File: src/rtl/parity_check_stage_if.sv
// Stream bundle for parity_check_stage: FIFO-side input handshake plus the checked output stream.
// slave = the stage itself, master = the environment driving it.
interface parity_check_stage_if #(
    parameter int unsigned DATA_WIDTH = 17
);
    logic [DATA_WIDTH-1:0] fifo_data;
    logic                  fifo_valid;
    logic                  fifo_grant;
    logic [DATA_WIDTH-2:0] dout;
    logic                  dout_valid;
    logic                  dout_grant;
    logic                  dout_err;

    modport master (
        output fifo_data, fifo_valid, dout_grant,
        input  fifo_grant, dout, dout_valid, dout_err
    );

    modport slave (
        input  fifo_data, fifo_valid, dout_grant,
        output fifo_grant, dout, dout_valid, dout_err
    );
endinterface

File: src/rtl/parity_check_stage.sv
// Even-parity check stage behind a FIFO: 2-entry skid buffer, saturating error counter, sticky flag.
// Define PARITY_DROP_EN to count erroneous beats without forwarding them.
module parity_check_stage #(
    parameter int unsigned DATA_WIDTH = 17,
    parameter int unsigned CNT_WIDTH  = 8
) (
    input  logic                 clk,
    input  logic                 rst_n,
    parity_check_stage_if.slave  bus,
    input  logic                 clr_err,
    output logic [CNT_WIDTH-1:0] err_count,
    output logic                 err_sticky
);
    typedef enum logic [1:0] {EMPTY, ONE, TWO} state_t;

    localparam logic [CNT_WIDTH-1:0] CNT_MAX = '1;
    localparam logic [CNT_WIDTH-1:0] CNT_ONE = CNT_WIDTH'(1);

    state_t                state;
    logic [DATA_WIDTH-2:0] main_data;
    logic [DATA_WIDTH-2:0] skid_data;
    logic                  main_err;
    logic                  skid_err;
    logic                  beat_bad;
    logic                  beat_err;
    logic                  in_xfer;
    logic                  in_buf;
    logic                  out_xfer;
    logic                  err_acc;

    assign beat_bad = ^bus.fifo_data;
    assign in_xfer  = bus.fifo_valid & bus.fifo_grant;
    assign out_xfer = bus.dout_valid & bus.dout_grant;
    assign err_acc  = in_xfer & beat_bad;

`ifdef PARITY_DROP_EN
    // Bad beats are consumed from the FIFO but never buffered, so the stored error bit stays 0.
    assign in_buf   = in_xfer & ~beat_bad;
    assign beat_err = 1'b0;
`else
    assign in_buf   = in_xfer;
    assign beat_err = beat_bad;
`endif

    assign bus.dout     = main_data;
    assign bus.dout_err = main_err;

    always_ff @(posedge clk) begin
        if (!rst_n) begin
            state          <= EMPTY;
            main_data      <= '0;
            main_err       <= 1'b0;
            skid_data      <= '0;
            skid_err       <= 1'b0;
            bus.dout_valid <= 1'b0;
            bus.fifo_grant <= 1'b0;
        end else begin
            // Grant is registered: it mirrors "next state is not TWO".
            bus.fifo_grant <= 1'b1;
            case (state)
                EMPTY: begin
                    if (in_buf) begin
                        main_data      <= bus.fifo_data[DATA_WIDTH-2:0];
                        main_err       <= beat_err;
                        bus.dout_valid <= 1'b1;
                        state          <= ONE;
                    end
                end
                ONE: begin
                    if (in_buf && !out_xfer) begin
                        skid_data      <= bus.fifo_data[DATA_WIDTH-2:0];
                        skid_err       <= beat_err;
                        bus.fifo_grant <= 1'b0;
                        state          <= TWO;
                    end else if (in_buf && out_xfer) begin
                        main_data <= bus.fifo_data[DATA_WIDTH-2:0];
                        main_err  <= beat_err;
                    end else if (out_xfer) begin
                        bus.dout_valid <= 1'b0;
                        state          <= EMPTY;
                    end
                end
                TWO: begin
                    if (out_xfer) begin
                        main_data <= skid_data;
                        main_err  <= skid_err;
                        state     <= ONE;
                    end else begin
                        bus.fifo_grant <= 1'b0;
                    end
                end
                default: begin
                    bus.dout_valid <= 1'b0;
                    state          <= EMPTY;
                end
            endcase
        end
    end

    // A clear coinciding with an error acceptance leaves exactly that one error recorded.
    always_ff @(posedge clk) begin
        if (!rst_n) begin
            err_count  <= '0;
            err_sticky <= 1'b0;
        end else if (clr_err) begin
            err_count  <= err_acc ? CNT_ONE : '0;
            err_sticky <= err_acc;
        end else if (err_acc) begin
            if (err_count != CNT_MAX) begin
                err_count <= err_count + CNT_ONE;
            end
            err_sticky <= 1'b1;
        end
    end
endmodule

File: src/flat_wrapper.sv
// flat-port wrapper written by rule: the top's interface ports become plain ports
module parity_check_stage_flat 
#(
    parameter int unsigned DATA_WIDTH = 17,
    parameter int unsigned CNT_WIDTH  = 8
)
  (clk, rst_n, clr_err, err_count, err_sticky, bus_fifo_data, bus_fifo_valid, bus_dout_grant, bus_fifo_grant, bus_dout, bus_dout_valid, bus_dout_err);
  parity_check_stage_if #(.DATA_WIDTH(DATA_WIDTH)) bus_i ();
  input  logic clk;
  input  logic rst_n;
  input  logic clr_err;
  output logic [CNT_WIDTH-1:0] err_count;
  output logic err_sticky;
  input wire logic [$bits(bus_i.fifo_data)-1:0] bus_fifo_data;
  input wire logic [$bits(bus_i.fifo_valid)-1:0] bus_fifo_valid;
  input wire logic [$bits(bus_i.dout_grant)-1:0] bus_dout_grant;
  output wire logic [$bits(bus_i.fifo_grant)-1:0] bus_fifo_grant;
  output wire logic [$bits(bus_i.dout)-1:0] bus_dout;
  output wire logic [$bits(bus_i.dout_valid)-1:0] bus_dout_valid;
  output wire logic [$bits(bus_i.dout_err)-1:0] bus_dout_err;
  assign bus_i.fifo_data = bus_fifo_data;
  assign bus_i.fifo_valid = bus_fifo_valid;
  assign bus_i.dout_grant = bus_dout_grant;
  assign bus_fifo_grant = bus_i.fifo_grant;
  assign bus_dout = bus_i.dout;
  assign bus_dout_valid = bus_i.dout_valid;
  assign bus_dout_err = bus_i.dout_err;
  parity_check_stage #(.DATA_WIDTH(DATA_WIDTH), .CNT_WIDTH(CNT_WIDTH)) u_core (.clk(clk), .rst_n(rst_n), .bus(bus_i), .clr_err(clr_err), .err_count(err_count), .err_sticky(err_sticky));
endmodule
File: config.mk
export PLATFORM = ihp-sg13g2
export DESIGN_NAME = parity_check_stage_flat
export DESIGN_NICKNAME = d
export VERILOG_FILES = /design/src/rtl/parity_check_stage_if.sv /design/src/rtl/parity_check_stage.sv /design/src/flat_wrapper.sv
export SDC_FILE = /design/constraint.sdc
export NUM_CORES = 1
export LEC_CHECK = 0
export BUFFER_PORTS_ARGS = -buffer_cell sg13g2_buf_2
export CAP_MARGIN = 40
export CORE_MARGIN = 20
export CORE_UTILIZATION = 50
export DETAILED_ROUTE_END_ITERATION = 8
export GPL_ROUTABILITY_DRIVEN = 0
export PLACE_DENSITY = 0.74
export SLEW_MARGIN = 20
export SYNTH_ARGS = -nofsm -noshare
export SYNTH_HDL_FRONTEND = slang
export SYNTH_SLANG_ARGS = --single-unit
File: constraint.sdc
create_clock -name clk -period 1.7 [get_ports clk]
set_clock_uncertainty 0.2 [all_clocks]
set_input_delay 0.17 -clock clk [delete_from_list [all_inputs] [get_ports clk]]
set_output_delay 0.17 -clock clk [all_outputs]
set_load 0.01 [all_outputs]
File: ihp-sg13g2_excerpts/config.mk
# Excerpt of ihp-sg13g2/config.mk
# A value set with ?= is a default, which the design's own settings replace.
export DONT_USE_CELLS += \
sg13g2_lgcp_1 \
sg13g2_sighold \
sg13g2_slgcp_1 \
sg13g2_dfrbp_2
export IO_PLACER_V ?= Metal2
export IO_PLACER_H ?= Metal3
export CORE_MARGIN ?= 17.5
export PLACE_DENSITY ?= 0.65
export MIN_ROUTING_LAYER    ?= Metal2
export MAX_ROUTING_LAYER    ?= Metal5
File: ihp-sg13g2_excerpts/tech.lef
# Excerpt of ihp-sg13g2/lef/sg13g2_tech.lef
LAYER Metal2
  TYPE ROUTING ;
  DIRECTION VERTICAL ;
  PITCH 0.48 ;
  WIDTH 0.20 ;
END Metal2
LAYER Metal3
  TYPE ROUTING ;
  DIRECTION HORIZONTAL ;
  PITCH 0.42 ;
  WIDTH 0.20 ;
END Metal3
LAYER Metal4
  TYPE ROUTING ;
  DIRECTION VERTICAL ;
  PITCH 0.48 ;
  WIDTH 0.20 ;
END Metal4
LAYER Metal5
  TYPE ROUTING ;
  DIRECTION HORIZONTAL ;
  PITCH 0.42 ;
  WIDTH 0.20 ;
END Metal5
# Excerpt of ihp-sg13g2/lef/sg13g2_stdcell.lef
SITE CoreSite
  CLASS CORE ;
  SIZE 0.48 BY 3.78 ;
END CoreSite
File: ihp-sg13g2_excerpts/setRC.tcl
# Excerpt of ihp-sg13g2/setRC.tcl
# kohm/um and pF/um, for estimates until the routed wires are extracted.
set_layer_rc -layer Metal2 -resistance 2.53519E-03 -capacitance 1.69121E-04
set_layer_rc -layer Metal3 -resistance 1.54329E-03 -capacitance 1.82832E-04
set_layer_rc -layer Metal4 -resistance 6.31424E-04 -capacitance 1.66454E-04
set_layer_rc -layer Metal5 -resistance 6.84051E-04 -capacitance 8.57431E-05
set_wire_rc -signal -resistance 2.07259E-03 -capacitance 1.73072E-04
set_wire_rc -clock -resistance 2.48603E-03 -capacitance 1.44812E-04
File: ihp-sg13g2_excerpts/cells.lib
/* An excerpt, not the whole library; the values are those that the flow read. It holds, for a
   selection of cell families, the type with the most total area after synthesis (run 1). It also
   covers part of the worst setup path after synthesis (run 1). Some of that path's arcs have their
   delay table, in full. Where several tables fit an arc's edges, the slowest sets its delay; tables
   that set no delay on this path are left out. The other tables are samples, cut to their first
   index points. Other cells, attributes and tables are omitted. */
/* ihp-sg13g2/lib/sg13g2_stdcell_typ_1p20V_25C.lib */
library (sg13g2_stdcell_typ_1p20V_25C) {
  delay_model : table_lookup;
  capacitive_load_unit (1,pf);
  leakage_power_unit : "1pW";
  time_unit : "1ns";
  voltage_unit : "1V";
  input_threshold_pct_fall : 50;
  input_threshold_pct_rise : 50;
  nom_temperature : 25;
  nom_voltage : 1.2;
  output_threshold_pct_fall : 50;
  output_threshold_pct_rise : 50;
  slew_lower_threshold_pct_fall : 20;
  slew_lower_threshold_pct_rise : 20;
  slew_upper_threshold_pct_fall : 80;
  slew_upper_threshold_pct_rise : 80;
  operating_conditions (sg13g2_stdcell_typ_1p20V_25C) {
    process : 1;
    temperature : 25;
    voltage : 1.2;
  }
  lu_table_template (TIMING_DELAY_7x7ds1) {
    variable_1 : input_net_transition;
    variable_2 : total_output_net_capacitance;
  }
  power_lut_template (passive_POWER_7x1ds1) {
    variable_1 : input_transition_time;
  }
  cell (sg13g2_a21oi_1) {
    area : 9.072;
    cell_leakage_power : 114.477;
    pin (Y) {
      direction : "output";
      function : "!((A1*A2)+B1)";
      max_capacitance : 0.3;
    }
    pin (A1) {
      direction : "input";
      capacitance : 0.00301392;
      rise_capacitance : 0.00298592;
      fall_capacitance : 0.00304192;
    }
    pin (A2) {
      direction : "input";
      capacitance : 0.00304949;
      rise_capacitance : 0.00309582;
      fall_capacitance : 0.00300316;
    }
    pin (B1) {
      direction : "input";
      capacitance : 0.00287829;
      rise_capacitance : 0.0029488;
      fall_capacitance : 0.00280779;
    }
  }
  cell (sg13g2_dfrbpq_1) {
    area : 48.9888;
    cell_leakage_power : 510.516;
    pin (Q) {
      direction : "output";
      function : "IQ";
      max_capacitance : 0.3;
    }
    pin (CLK) {
      direction : "input";
      capacitance : 0.00276968;
      rise_capacitance : 0.00296935;
      fall_capacitance : 0.00253673;
      internal_power () {
        rise_power (passive_POWER_7x1ds1) {
          index_1 ("0.0186, 0.0966");
          values ( \
            "0.0110468, 0.0106605" \
          );
        }
      }
    }
    pin (D) {
      direction : "input";
      capacitance : 0.00141962;
      rise_capacitance : 0.00140953;
      fall_capacitance : 0.00142972;
    }
    pin (RESET_B) {
      direction : "input";
      capacitance : 0.00508666;
      rise_capacitance : 0.00509659;
      fall_capacitance : 0.00507838;
    }
    ff (IQ,IQN) {
      clear : "RESET_B'";
      clocked_on : "CLK";
      next_state : "D";
    }
  }
  cell (sg13g2_mux2_2) {
    area : 19.9584;
    pin (X) {
      direction : "output";
      function : "(!S*A0)+(S*A1)";
      max_capacitance : 0.6;
      timing () {
        related_pin : "S";
        timing_sense : negative_unate;
        timing_type : combinational;
        when : "(A0 * !A1)";
        cell_fall (TIMING_DELAY_7x7ds1) {
          index_1 ("0.0186, 0.0966, 0.174, 0.3294, 0.6408, 1.263, 2.5074");
          index_2 ("0.001, 0.0468, 0.078, 0.1296, 0.216, 0.36, 0.6");
          values ( \
            "0.15996, 0.238554, 0.27659, 0.335951, 0.43254, 0.592519, 0.858846", \
            "0.193317, 0.272163, 0.310003, 0.369416, 0.466192, 0.626262, 0.892759", \
            "0.214624, 0.293276, 0.331283, 0.390525, 0.48729, 0.647503, 0.913652", \
            "0.245266, 0.323874, 0.36169, 0.42102, 0.517797, 0.677954, 0.944068", \
            "0.28999, 0.36845, 0.406695, 0.465923, 0.56268, 0.722743, 0.98889", \
            "0.352524, 0.431608, 0.469421, 0.528779, 0.62552, 0.785975, 1.05203", \
            "0.437078, 0.517357, 0.555379, 0.61486, 0.71183, 0.872073, 1.13843" \
          );
        }
      }
    }
    pin (A0) {
      direction : "input";
      capacitance : 0.00277208;
      rise_capacitance : 0.00281155;
      fall_capacitance : 0.0027326;
    }
    pin (A1) {
      direction : "input";
      capacitance : 0.00287527;
      rise_capacitance : 0.00291488;
      fall_capacitance : 0.00283566;
    }
    pin (S) {
      direction : "input";
      capacitance : 0.00504218;
      rise_capacitance : 0.0050886;
      fall_capacitance : 0.00499575;
    }
  }
  cell (sg13g2_nand2_1) {
    area : 7.2576;
    cell_leakage_power : 81.2456;
    pin (Y) {
      direction : "output";
      function : "!(A*B)";
      max_capacitance : 0.3;
    }
    pin (A) {
      direction : "input";
      capacitance : 0.00288593;
      rise_capacitance : 0.00292764;
      fall_capacitance : 0.00284422;
    }
    pin (B) {
      direction : "input";
      capacitance : 0.00297812;
      rise_capacitance : 0.00309603;
      fall_capacitance : 0.0028602;
    }
  }
  cell (sg13g2_nand3_1) {
    area : 9.072;
    pin (Y) {
      direction : "output";
      function : "!(A*B*C)";
      max_capacitance : 0.3;
      timing () {
        related_pin : "C";
        timing_sense : negative_unate;
        timing_type : combinational;
        cell_rise (TIMING_DELAY_7x7ds1) {
          index_1 ("0.0186, 0.0966, 0.174, 0.3294, 0.6408, 1.263, 2.5074");
          index_2 ("0.001, 0.0234, 0.039, 0.0648, 0.108, 0.18, 0.3");
          values ( \
            "0.0313866, 0.0958941, 0.139441, 0.211636, 0.330721, 0.53022, 0.861751", \
            "0.0617536, 0.139592, 0.184045, 0.255866, 0.375537, 0.575159, 0.906614", \
            "0.0792797, 0.175198, 0.224006, 0.298042, 0.417999, 0.617091, 0.948859", \
            "0.102656, 0.231595, 0.291776, 0.376799, 0.503878, 0.705288, 1.03718", \
            "0.132787, 0.314283, 0.394878, 0.504831, 0.656829, 0.876483, 1.21634", \
            "0.167397, 0.421963, 0.536974, 0.685804, 0.887002, 1.15827, 1.54223", \
            "0.202573, 0.555001, 0.719473, 0.935239, 1.21367, 1.58174, 2.07117" \
          );
        }
      }
    }
    pin (A) {
      direction : "input";
      capacitance : 0.00287977;
      rise_capacitance : 0.00291574;
      fall_capacitance : 0.0028438;
    }
    pin (B) {
      direction : "input";
      capacitance : 0.00300949;
      rise_capacitance : 0.00311491;
      fall_capacitance : 0.00290407;
    }
    pin (C) {
      direction : "input";
      capacitance : 0.00297917;
      rise_capacitance : 0.00310025;
      fall_capacitance : 0.00285809;
    }
  }
  cell (sg13g2_xor2_1) {
    area : 14.5152;
    pin (X) {
      direction : "output";
      function : "(A^B)";
      max_capacitance : 0.3;
      timing () {
        related_pin : "B";
        timing_sense : positive_unate;
        timing_type : combinational;
        when : "!A";
        cell_rise (TIMING_DELAY_7x7ds1) {
          index_1 ("0.0186, 0.0966, 0.174, 0.3294, 0.6408, 1.263, 2.5074");
          index_2 ("0.001, 0.0234, 0.039, 0.0648, 0.108, 0.18, 0.3");
          values ( \
            "0.0748588, 0.203347, 0.292217, 0.440351, 0.688996, 1.10486, 1.79748", \
            "0.106176, 0.236836, 0.326459, 0.474968, 0.723575, 1.1395, 1.83238", \
            "0.127468, 0.258204, 0.347816, 0.496313, 0.745252, 1.16054, 1.85355", \
            "0.158904, 0.289961, 0.379787, 0.528071, 0.776976, 1.1926, 1.8856", \
            "0.203132, 0.33678, 0.426962, 0.574869, 0.823816, 1.23898, 1.93141", \
            "0.26273, 0.40308, 0.493507, 0.641577, 0.890709, 1.30495, 1.99694", \
            "0.338786, 0.497061, 0.586137, 0.734581, 0.983348, 1.39776, 2.08997" \
          );
        }
      }
    }
    pin (A) {
      direction : "input";
      capacitance : 0.00574527;
      rise_capacitance : 0.00581365;
      fall_capacitance : 0.00567688;
    }
    pin (B) {
      direction : "input";
      capacitance : 0.00513561;
      rise_capacitance : 0.00521677;
      fall_capacitance : 0.00505445;
    }
  }
}
The excerpt's cells in the synthesized netlist (run 1).
Instances and area: dfrbpq_1 (number 47, total area 2302.5 um^2); a21oi_1 (number 55, total area 499.0 um^2); nand2_1 (number 55, total area 399.2 um^2); nand3_1 (number 5, total area 45.4 um^2); xor2_1 (number 3, total area 43.5 um^2); mux2_2 (number 1, total area 20.0 um^2); types not in the excerpt (19) (number 120, total area 1144.9 um^2); total (number 286, total area 4454.4 um^2).

Worst setup path after synthesis (run 1), arc by arc. Ideal clock, no wire load.

Path kind: input -> register. Input arrival: 0.1700 ns.

Arc by arc: xor2_1 (pins B->X, edge in and out rise->rise, slew at the input 0.0000 ns, output load 0.0056 pF, arc delay 0.0940 ns, output arrival 0.2640 ns); xnor2_1 (pins A->Y, edge in and out rise->rise, slew at the input 0.0747 ns, output load 0.0056 pF, arc delay 0.1095 ns, output arrival 0.3735 ns); xnor2_1 (pins A->Y, edge in and out rise->rise, slew at the input 0.0840 ns, output load 0.0056 pF, arc delay 0.1132 ns, output arrival 0.4866 ns); xnor2_1 (pins A->Y, edge in and out rise->rise, slew at the input 0.0853 ns, output load 0.0166 pF, arc delay 0.1724 ns, output arrival 0.6590 ns); mux2_2 (pins S->X, edge in and out rise->fall, slew at the input 0.1687 ns, output load 0.0164 pF, arc delay 0.2396 ns, output arrival 0.8986 ns); nand3_1 (pins C->Y, edge in and out fall->rise, slew at the input 0.0568 ns, output load 0.0051 pF, arc delay 0.0592 ns, output arrival 0.9579 ns); mux2_1 (pins S->X, edge in and out rise->fall, slew at the input 0.0509 ns, output load 0.0014 pF, arc delay 0.1537 ns, output arrival 1.1116 ns).

Data arrival time: 1.1116 ns. Required time: 1.3783 ns. Path slack: 0.2667 ns.

==> results of run 1 <==
-- routing by layer --
| metal | share of wire, % | track usage, % | up-vias |
|---|---|---|---|
| Metal2 | 56 | 17.0 | 930 |
| Metal1 | - | - | 1213 |
| Metal5 | 0 | 0 | - |
| Metal3 | 43 | 9.79 | 16 |
| Metal4 | 1.2 | 0 | 0 |
-- final timing paths --
check                                           to  slack [ns]  cells after the start
hold / removal     u_core.bus.dout[3]$_SDFFE_PN0P_        0.01                      5
setup / recovery  u_core.err_count[4]$_SDFFE_PN0P_        0.07                      8
hold reg to reg    u_core.bus.dout[7]$_SDFFE_PN0P_        0.11                      2
setup reg to reg   u_core.bus.dout[2]$_SDFFE_PN0P_        0.19                      9
-- layout make-up --
class / count / area (sq um) / area share (%)
timing repair buffer: 95 / 943 / 16.4
sequential: 47 / 2300 / 39.9
clock buffer: 9 / 131 / 2.27
clock inverter: 1 / 5.44 / 0.0944
inverter: 8 / 43.5 / 0.755
multi-input combinational: 216 / 2000 / 34.7
tie: 47 / 341 / 5.92
-- placed cells by master (no fill, tap or decap), drive strengths merged --
master	synthesis	final
a221oi	1	1
a21o	1	1
dlygate4sd3	0	18
nor4	1	1
buf	14	86
tiehi	1	47
xor2	3	3
nand2	56	56
and4	2	2
inv	8	9
nor2	27	27
xnor2	15	15
a21oi	55	55
nand4	3	3
o21ai	6	6
or3	2	2
and3	2	2
mux2	5	5
nand2b	20	20
nor2b	1	1
nand3	5	5
dfrbpq	47	47
and2	7	7
nor3	4	4
-- state kept, by name (all words and copies together), names as in the netlist --
register and flops:
u_core.bus.dout 16, u_core.bus.dout_err 1, u_core.bus.dout_valid 1, u_core.bus.fifo_grant 1, u_core.err_count 8, u_core.err_sticky 1
u_core.skid_data 16, u_core.skid_err 1, u_core.state 2
-- stage by stage --
| step | util [%] | hold slack [ns] |
|---|---|---|
| global route | 67.6 | 0.0104 |
| finish | 67.6 | 0.0129 |
| floorplan | - | 0.0758 |
| CTS | 67.5 | 0.00141 |
| global placement | 62.4 | 0.0917 |
| detailed placement | 62.4 | 0.0977 |
-- critical path, delay by kind of cell --
family	cells	cell delay (ns)
XOR/XNOR	2	0.33
multiplexers	2	0.29
AND/OR/NAND/NOR	2	0.32
buffers and inverters	2	0.45
-- logic make-up after synthesis --
logic type | count (synthesis) | share of synthesized area, %
flip-flops | 47 | 51.7
AO/OA/AOI/OAI | 63 | 13.0
AND/OR/NAND/NOR | 130 | 23.9
XOR/XNOR | 18 | 5.87
multiplexers | 5 | 2.08
buffers and inverters | 22 | 3.26
other | 1 | 0.163
-- power by group --
part | total (mW) | internal, mW | switching (mW)
clock | 0.430 | 0.196 | 0.233
combinational | 0.334 | 0.153 | 0.181
sequential | 1.58 | 1.56 | 0.0205
-- what timing repair did --
item                                    in CTS  in global routing
hold endpoints to repair                    19                  0
setup buffers                                0                  1
hold buffers                                18                  0
endpoints found under the setup margin       0                  1
==> impl_metrics.json, run 1 <==
{
  "status": "finished clean",
  "num_tap_cells": 0,
  "hold_start": "bus_fifo_data[3]",
  "vias_per_cell": 5.10,
  "synth_common_cells": "a21oi_1 (55), nand2_1 (55), dfrbpq_1 (47)",
  "finalCritPeriodShare_pct": 96.1,
  "drc": 0,
  "p_leak_nw": 200,
  "fin_setup_tns_ns": 0,
  "stdcell_area_sq_mm": 0.00577,
  "rows": 24,
  "cts_buffers": 9,
  "drt-initial-drc-count": 119,
  "yosys-top-cells-area": "dfrbpq_1 (52%), a21oi_1 (11%), nand2_1 (9.0%), xnor2_1 (4.9%), nor2_1 (4.4%)",
  "clock_latency_ns": 0.23,
  "die_h_microns": 134,
  "grt_start_max_net_pins": 9,
  "path_common_cell": "xnor2_1",
  "r2r_start": "u_core.bus.fifo_grant$_SDFF_PN0_",
  "drt-metal2-wl_microns": 4600,
  "hp-class": "in2reg",
  "drive_above_1_share_pct": 14.4,
  "finalNetCount": 446,
  "wl_per_cell_microns": 19.4,
  "max_slew_margin_pct": 90.1,
  "ys_seq_area_share_pct": 51.7,
  "cts_buffer_depth": 2,
  "finalHoldViolations": 0,
  "crit_start": "bus_fifo_data[0]",
  "dominantRegCellSynth": "dfrbpq_1",
  "startpoint_type": "input port",
  "fmax_mhz": 612,
  "wl_microns": 8210,
  "power_density_mw_per_mm2": 406,
  "fp.coreArea_sq_mm": 0.00853,
  "ant_nets": 0,
  "slowest_delay_ns": 0.36,
  "antenna_found_initial": 0,
  "dpl-instance-area_sq_mm": 0.00533,
  "portBuffers": 49,
  "rsz0062_at_grt": "false",
  "cp.arrival_ns": 1.54,
  "max_cap_violations": 0,
  "clock-root-buffer": "buf_4",
  "required_ns": 1.61,
  "post_synth.cell_area_avg_sq_um": 15.6,
  "slowest_stage": "dlygate4sd3_1",
  "fin_crit_ns": 1.63,
  "placedCellCount": 394,
  "wl_metal4_microns": 99,
  "pre_cts_ws_ns": 0.0354,
  "yosysTopAreaCell": "dfrbpq_1",
  "final.fill_count": 436,
  "grt_pass1_wl_microns": 13200,
  "synth.cell_area_sq_mm": 0.00445,
  "critPathCaptureType": "flop",
  "io_pins": 50,
  "place_hpwl_microns": 6290,
  "cts.sink_count": 47,
  "tightest_slew_ns": 0.249,
  "setup_violations": 0,
  "diodes": 0,
  "criticalPathCategory": "in2reg",
  "num_vias": 2159,
  "power_mw": 2.34,
  "syn_inst": 286,
  "post_cts_resized": 0,
  "fin_cells": 423,
  "synthDistinctLibCells": 25,
  "htreeDepth": 3,
  "cts_tree": "built",
  "syn_to_final_growth_pct": 29.5,
  "fin_ws_ns": 0.0659,
  "ys_seq_elements": 47,
  "grt_usage_pct": 6.48,
  "grt_overflow": 0,
  "metal3_wirelength_microns": 3500,
  "drv_fanout": 0,
  "crit_fanout": 5,
  "drv_slew": 0,
  "vdd_ir_drop_max_uv": 3090,
  "start_util_pct": 52.2,
  "cts.clk_slew.worst_paths_ns": 0.04,
  "grt_pass1_vias": 2265,
  "fp.dieW_microns": 134,
  "synth_top_area_share_pct": 51.7,
  "yosysWarnings": 1,
  "design.die.area_sq_mm": 0.0181,
  "path_cells": "dlygate4sd3_1 -> buf_2 -> xnor2_1 -> xnor2_1 -> and4_1 -> mux2_2 -> nand3_1 -> mux2_1",
  "dr.pass1.iters": 4
}
Power figures use the tool's default switching activity.
==> run 2, diff against run 1 <==
--- a/config.mk
+++ b/config.mk
@@ -5,7 +5,7 @@
 export SDC_FILE = /design/constraint.sdc
 export NUM_CORES = 1
 export LEC_CHECK = 0
-export BUFFER_PORTS_ARGS = -buffer_cell sg13g2_buf_2
+export BUFFER_PORTS_ARGS = -buffer_cell sg13g2_buf_1
 export CAP_MARGIN = 40
 export CORE_MARGIN = 20
 export CORE_UTILIZATION = 50
==> impl_metrics.json, run 2 (synthesized netlist as in run 1, its figures left out) <==
{
  "critPathCaptureType": "flop",
  "drv_fanout": 0,
  "max_cap_violations": 0,
  "slowest_delay_ns": 0.40,
  "fp.dieW_microns": 134,
  "crit_fanout": 5,
  "finalHoldViolations": 0,
  "rsz0062_at_grt": "false",
  "num_tap_cells": 0,
  "cts_tree": "built",
  "vdd_ir_drop_max_uv": 4240,
  "drc": 0,
  "pre_cts_ws_ns": -0.00475,
  "grt_pass1_vias": 2299,
  "cp.arrival_ns": 1.56,
  "fin_setup_tns_ns": 0,
  "grt_pass1_wl_microns": 13600,
  "cts.clk_slew.worst_paths_ns": 0.04,
  "design.die.area_sq_mm": 0.0181,
  "num_vias": 2180,
  "final_cell_mix": "buf_1 (65), nand2_1 (55), a21oi_1 (55)",
  "finalCritPeriodShare_pct": 96.7,
  "path_common_cell": "xnor2_1",
  "grt_overflow": 0,
  "whs_ns": 0.0164,
  "cts_buffers": 9,
  "power_mw": 2.34,
  "place_hpwl_microns": 6290,
  "final.fill_count": 462,
  "drive_above_1_share_pct": 4.08,
  "drt-initial-drc-count": 108,
  "io_pins": 50,
  "cts.sink_count": 47,
  "fmax_mhz": 608,
  "tightest_slew_ns": 0.265,
  "fin_ws_ns": 0.0557,
  "criticalPathCategory": "in2reg",
  "critPathBufInv": 1,
  "vias_per_cell": 5.23,
  "fin_crit_ns": 1.64,
  "required_ns": 1.62,
  "drv_slew": 0,
  "path_cells": "dlygate4sd3_1 -> xnor2_1 -> xnor2_1 -> xnor2_1 -> and4_1 -> mux2_2 -> nand3_1 -> mux2_1",
  "finalNetCount": 440,
  "wl_per_cell_microns": 19.8,
  "diodes": 0,
  "dpl-instance-area_sq_mm": 0.00524,
  "power_density_mw_per_mm2": 415,
  "htreeDepth": 3,
  "p_leak_nw": 200,
  "clock_latency_ns": 0.23,
  "portBuffers": 49,
  "grt_usage_pct": 6.76,
  "setup_violations": 0,
  "hp-class": "in2reg",
  "status": "finished clean",
  "layout.core_utilization_pct": 66.1,
  "fin_cells": 417,
  "dr.pass1.iters": 4,
  "rows": 24,
  "max_slew_margin_pct": 89.4,
  "die_h_microns": 134,
  "fp.coreArea_sq_mm": 0.00853,
  "final_common_cell": "buf_1",
  "slowest_stage": "dlygate4sd3_1",
  "path_delay_family": "buffers and inverters",
  "startpoint_type": "input port",
  "cts_buffer_depth": 2,
  "ant_nets": 0,
  "clock-root-buffer": "buf_4",
  "grt_start_max_net_pins": 9,
  "wl_microns": 8250,
  "antenna_found_initial": 0,
  "stdcell_area_sq_mm": 0.00564,
  "syn_to_final_growth_pct": 26.7,
  "placedCellCount": 392,
  "start_util_pct": 52.2
}
-- run 2: area by class of cell --
class / instances / area (sq um) / area share, %
Clock buffer: 9 / 131 / 2.32
Clock inverter: 1 / 5.44 / 0.0965
Inverter: 8 / 43.5 / 0.772
Multi-Input combinational cell: 216 / 2000 / 35.4
Sequential cell: 47 / 2300 / 40.8
Tie cell: 47 / 341 / 6.05
Timing Repair Buffer: 89 / 820 / 14.5
-- run 2: where the power goes --
| group | switching (mW) | total [mW] | internal [mW] |
|---|---|---|---|
| clock | 0.236 | 0.432 | 0.196 |
| sequential | 0.0208 | 1.58 | 1.56 |
| combinational | 0.182 | 0.327 | 0.145 |
| total | 0.439 | 2.34 | 1.90 |
-- run 2: routing by layer --
metal / wire, microns / track usage (%) / vias up / part of all wire, %
Metal1: - / - / 1199 / -
Metal2: 4680 / 18.0 / 962 / 57
Metal3: 3450 / 10.1 / 19 / 42
Metal4: 121 / 0 / 0 / 1.5
Metal5: 0 / 0 / - / 0
-- run 2: tightest hold or removal path, delay by kind of cell --
| family | cells | cell delay [ns] |
|---|---|---|
| buffers and inverters | 1 | 0.07 |
| AO/OA/AOI/OAI | 2 | 0.10 |
| AND/OR/NAND/NOR | 2 | 0.07 |
-- run 2: worst paths after layout --
path | slack, ns | depth (start not counted) | start | to
worst max register to register | 0.19 | 8 | u_core.state[0]$_SDFFE_PN0P_ | u_core.bus.dout[11]$_SDFFE_PN0P_
worst max-delay path | 0.06 | 8 | bus_fifo_data[6] | u_core.err_count[4]$_SDFFE_PN0P_
worst min register to register | 0.10 | 2 | u_core.err_sticky$_SDFFE_PN0P_ | u_core.err_sticky$_SDFFE_PN0P_
worst min-delay path | 0.02 | 5 | bus_fifo_data[5] | u_core.bus.dout[5]$_SDFFE_PN0P_
-- run 2: repair_timing --
| action | CTS | global route |
|---|---|---|
| gates resized for setup | 0 | 3 |
| hold buffers | 18 | 0 |
| hold endpoints to repair | 18 | 0 |
| endpoints found under the setup margin | 0 | 8 |
| setup buffers | 0 | 1 |
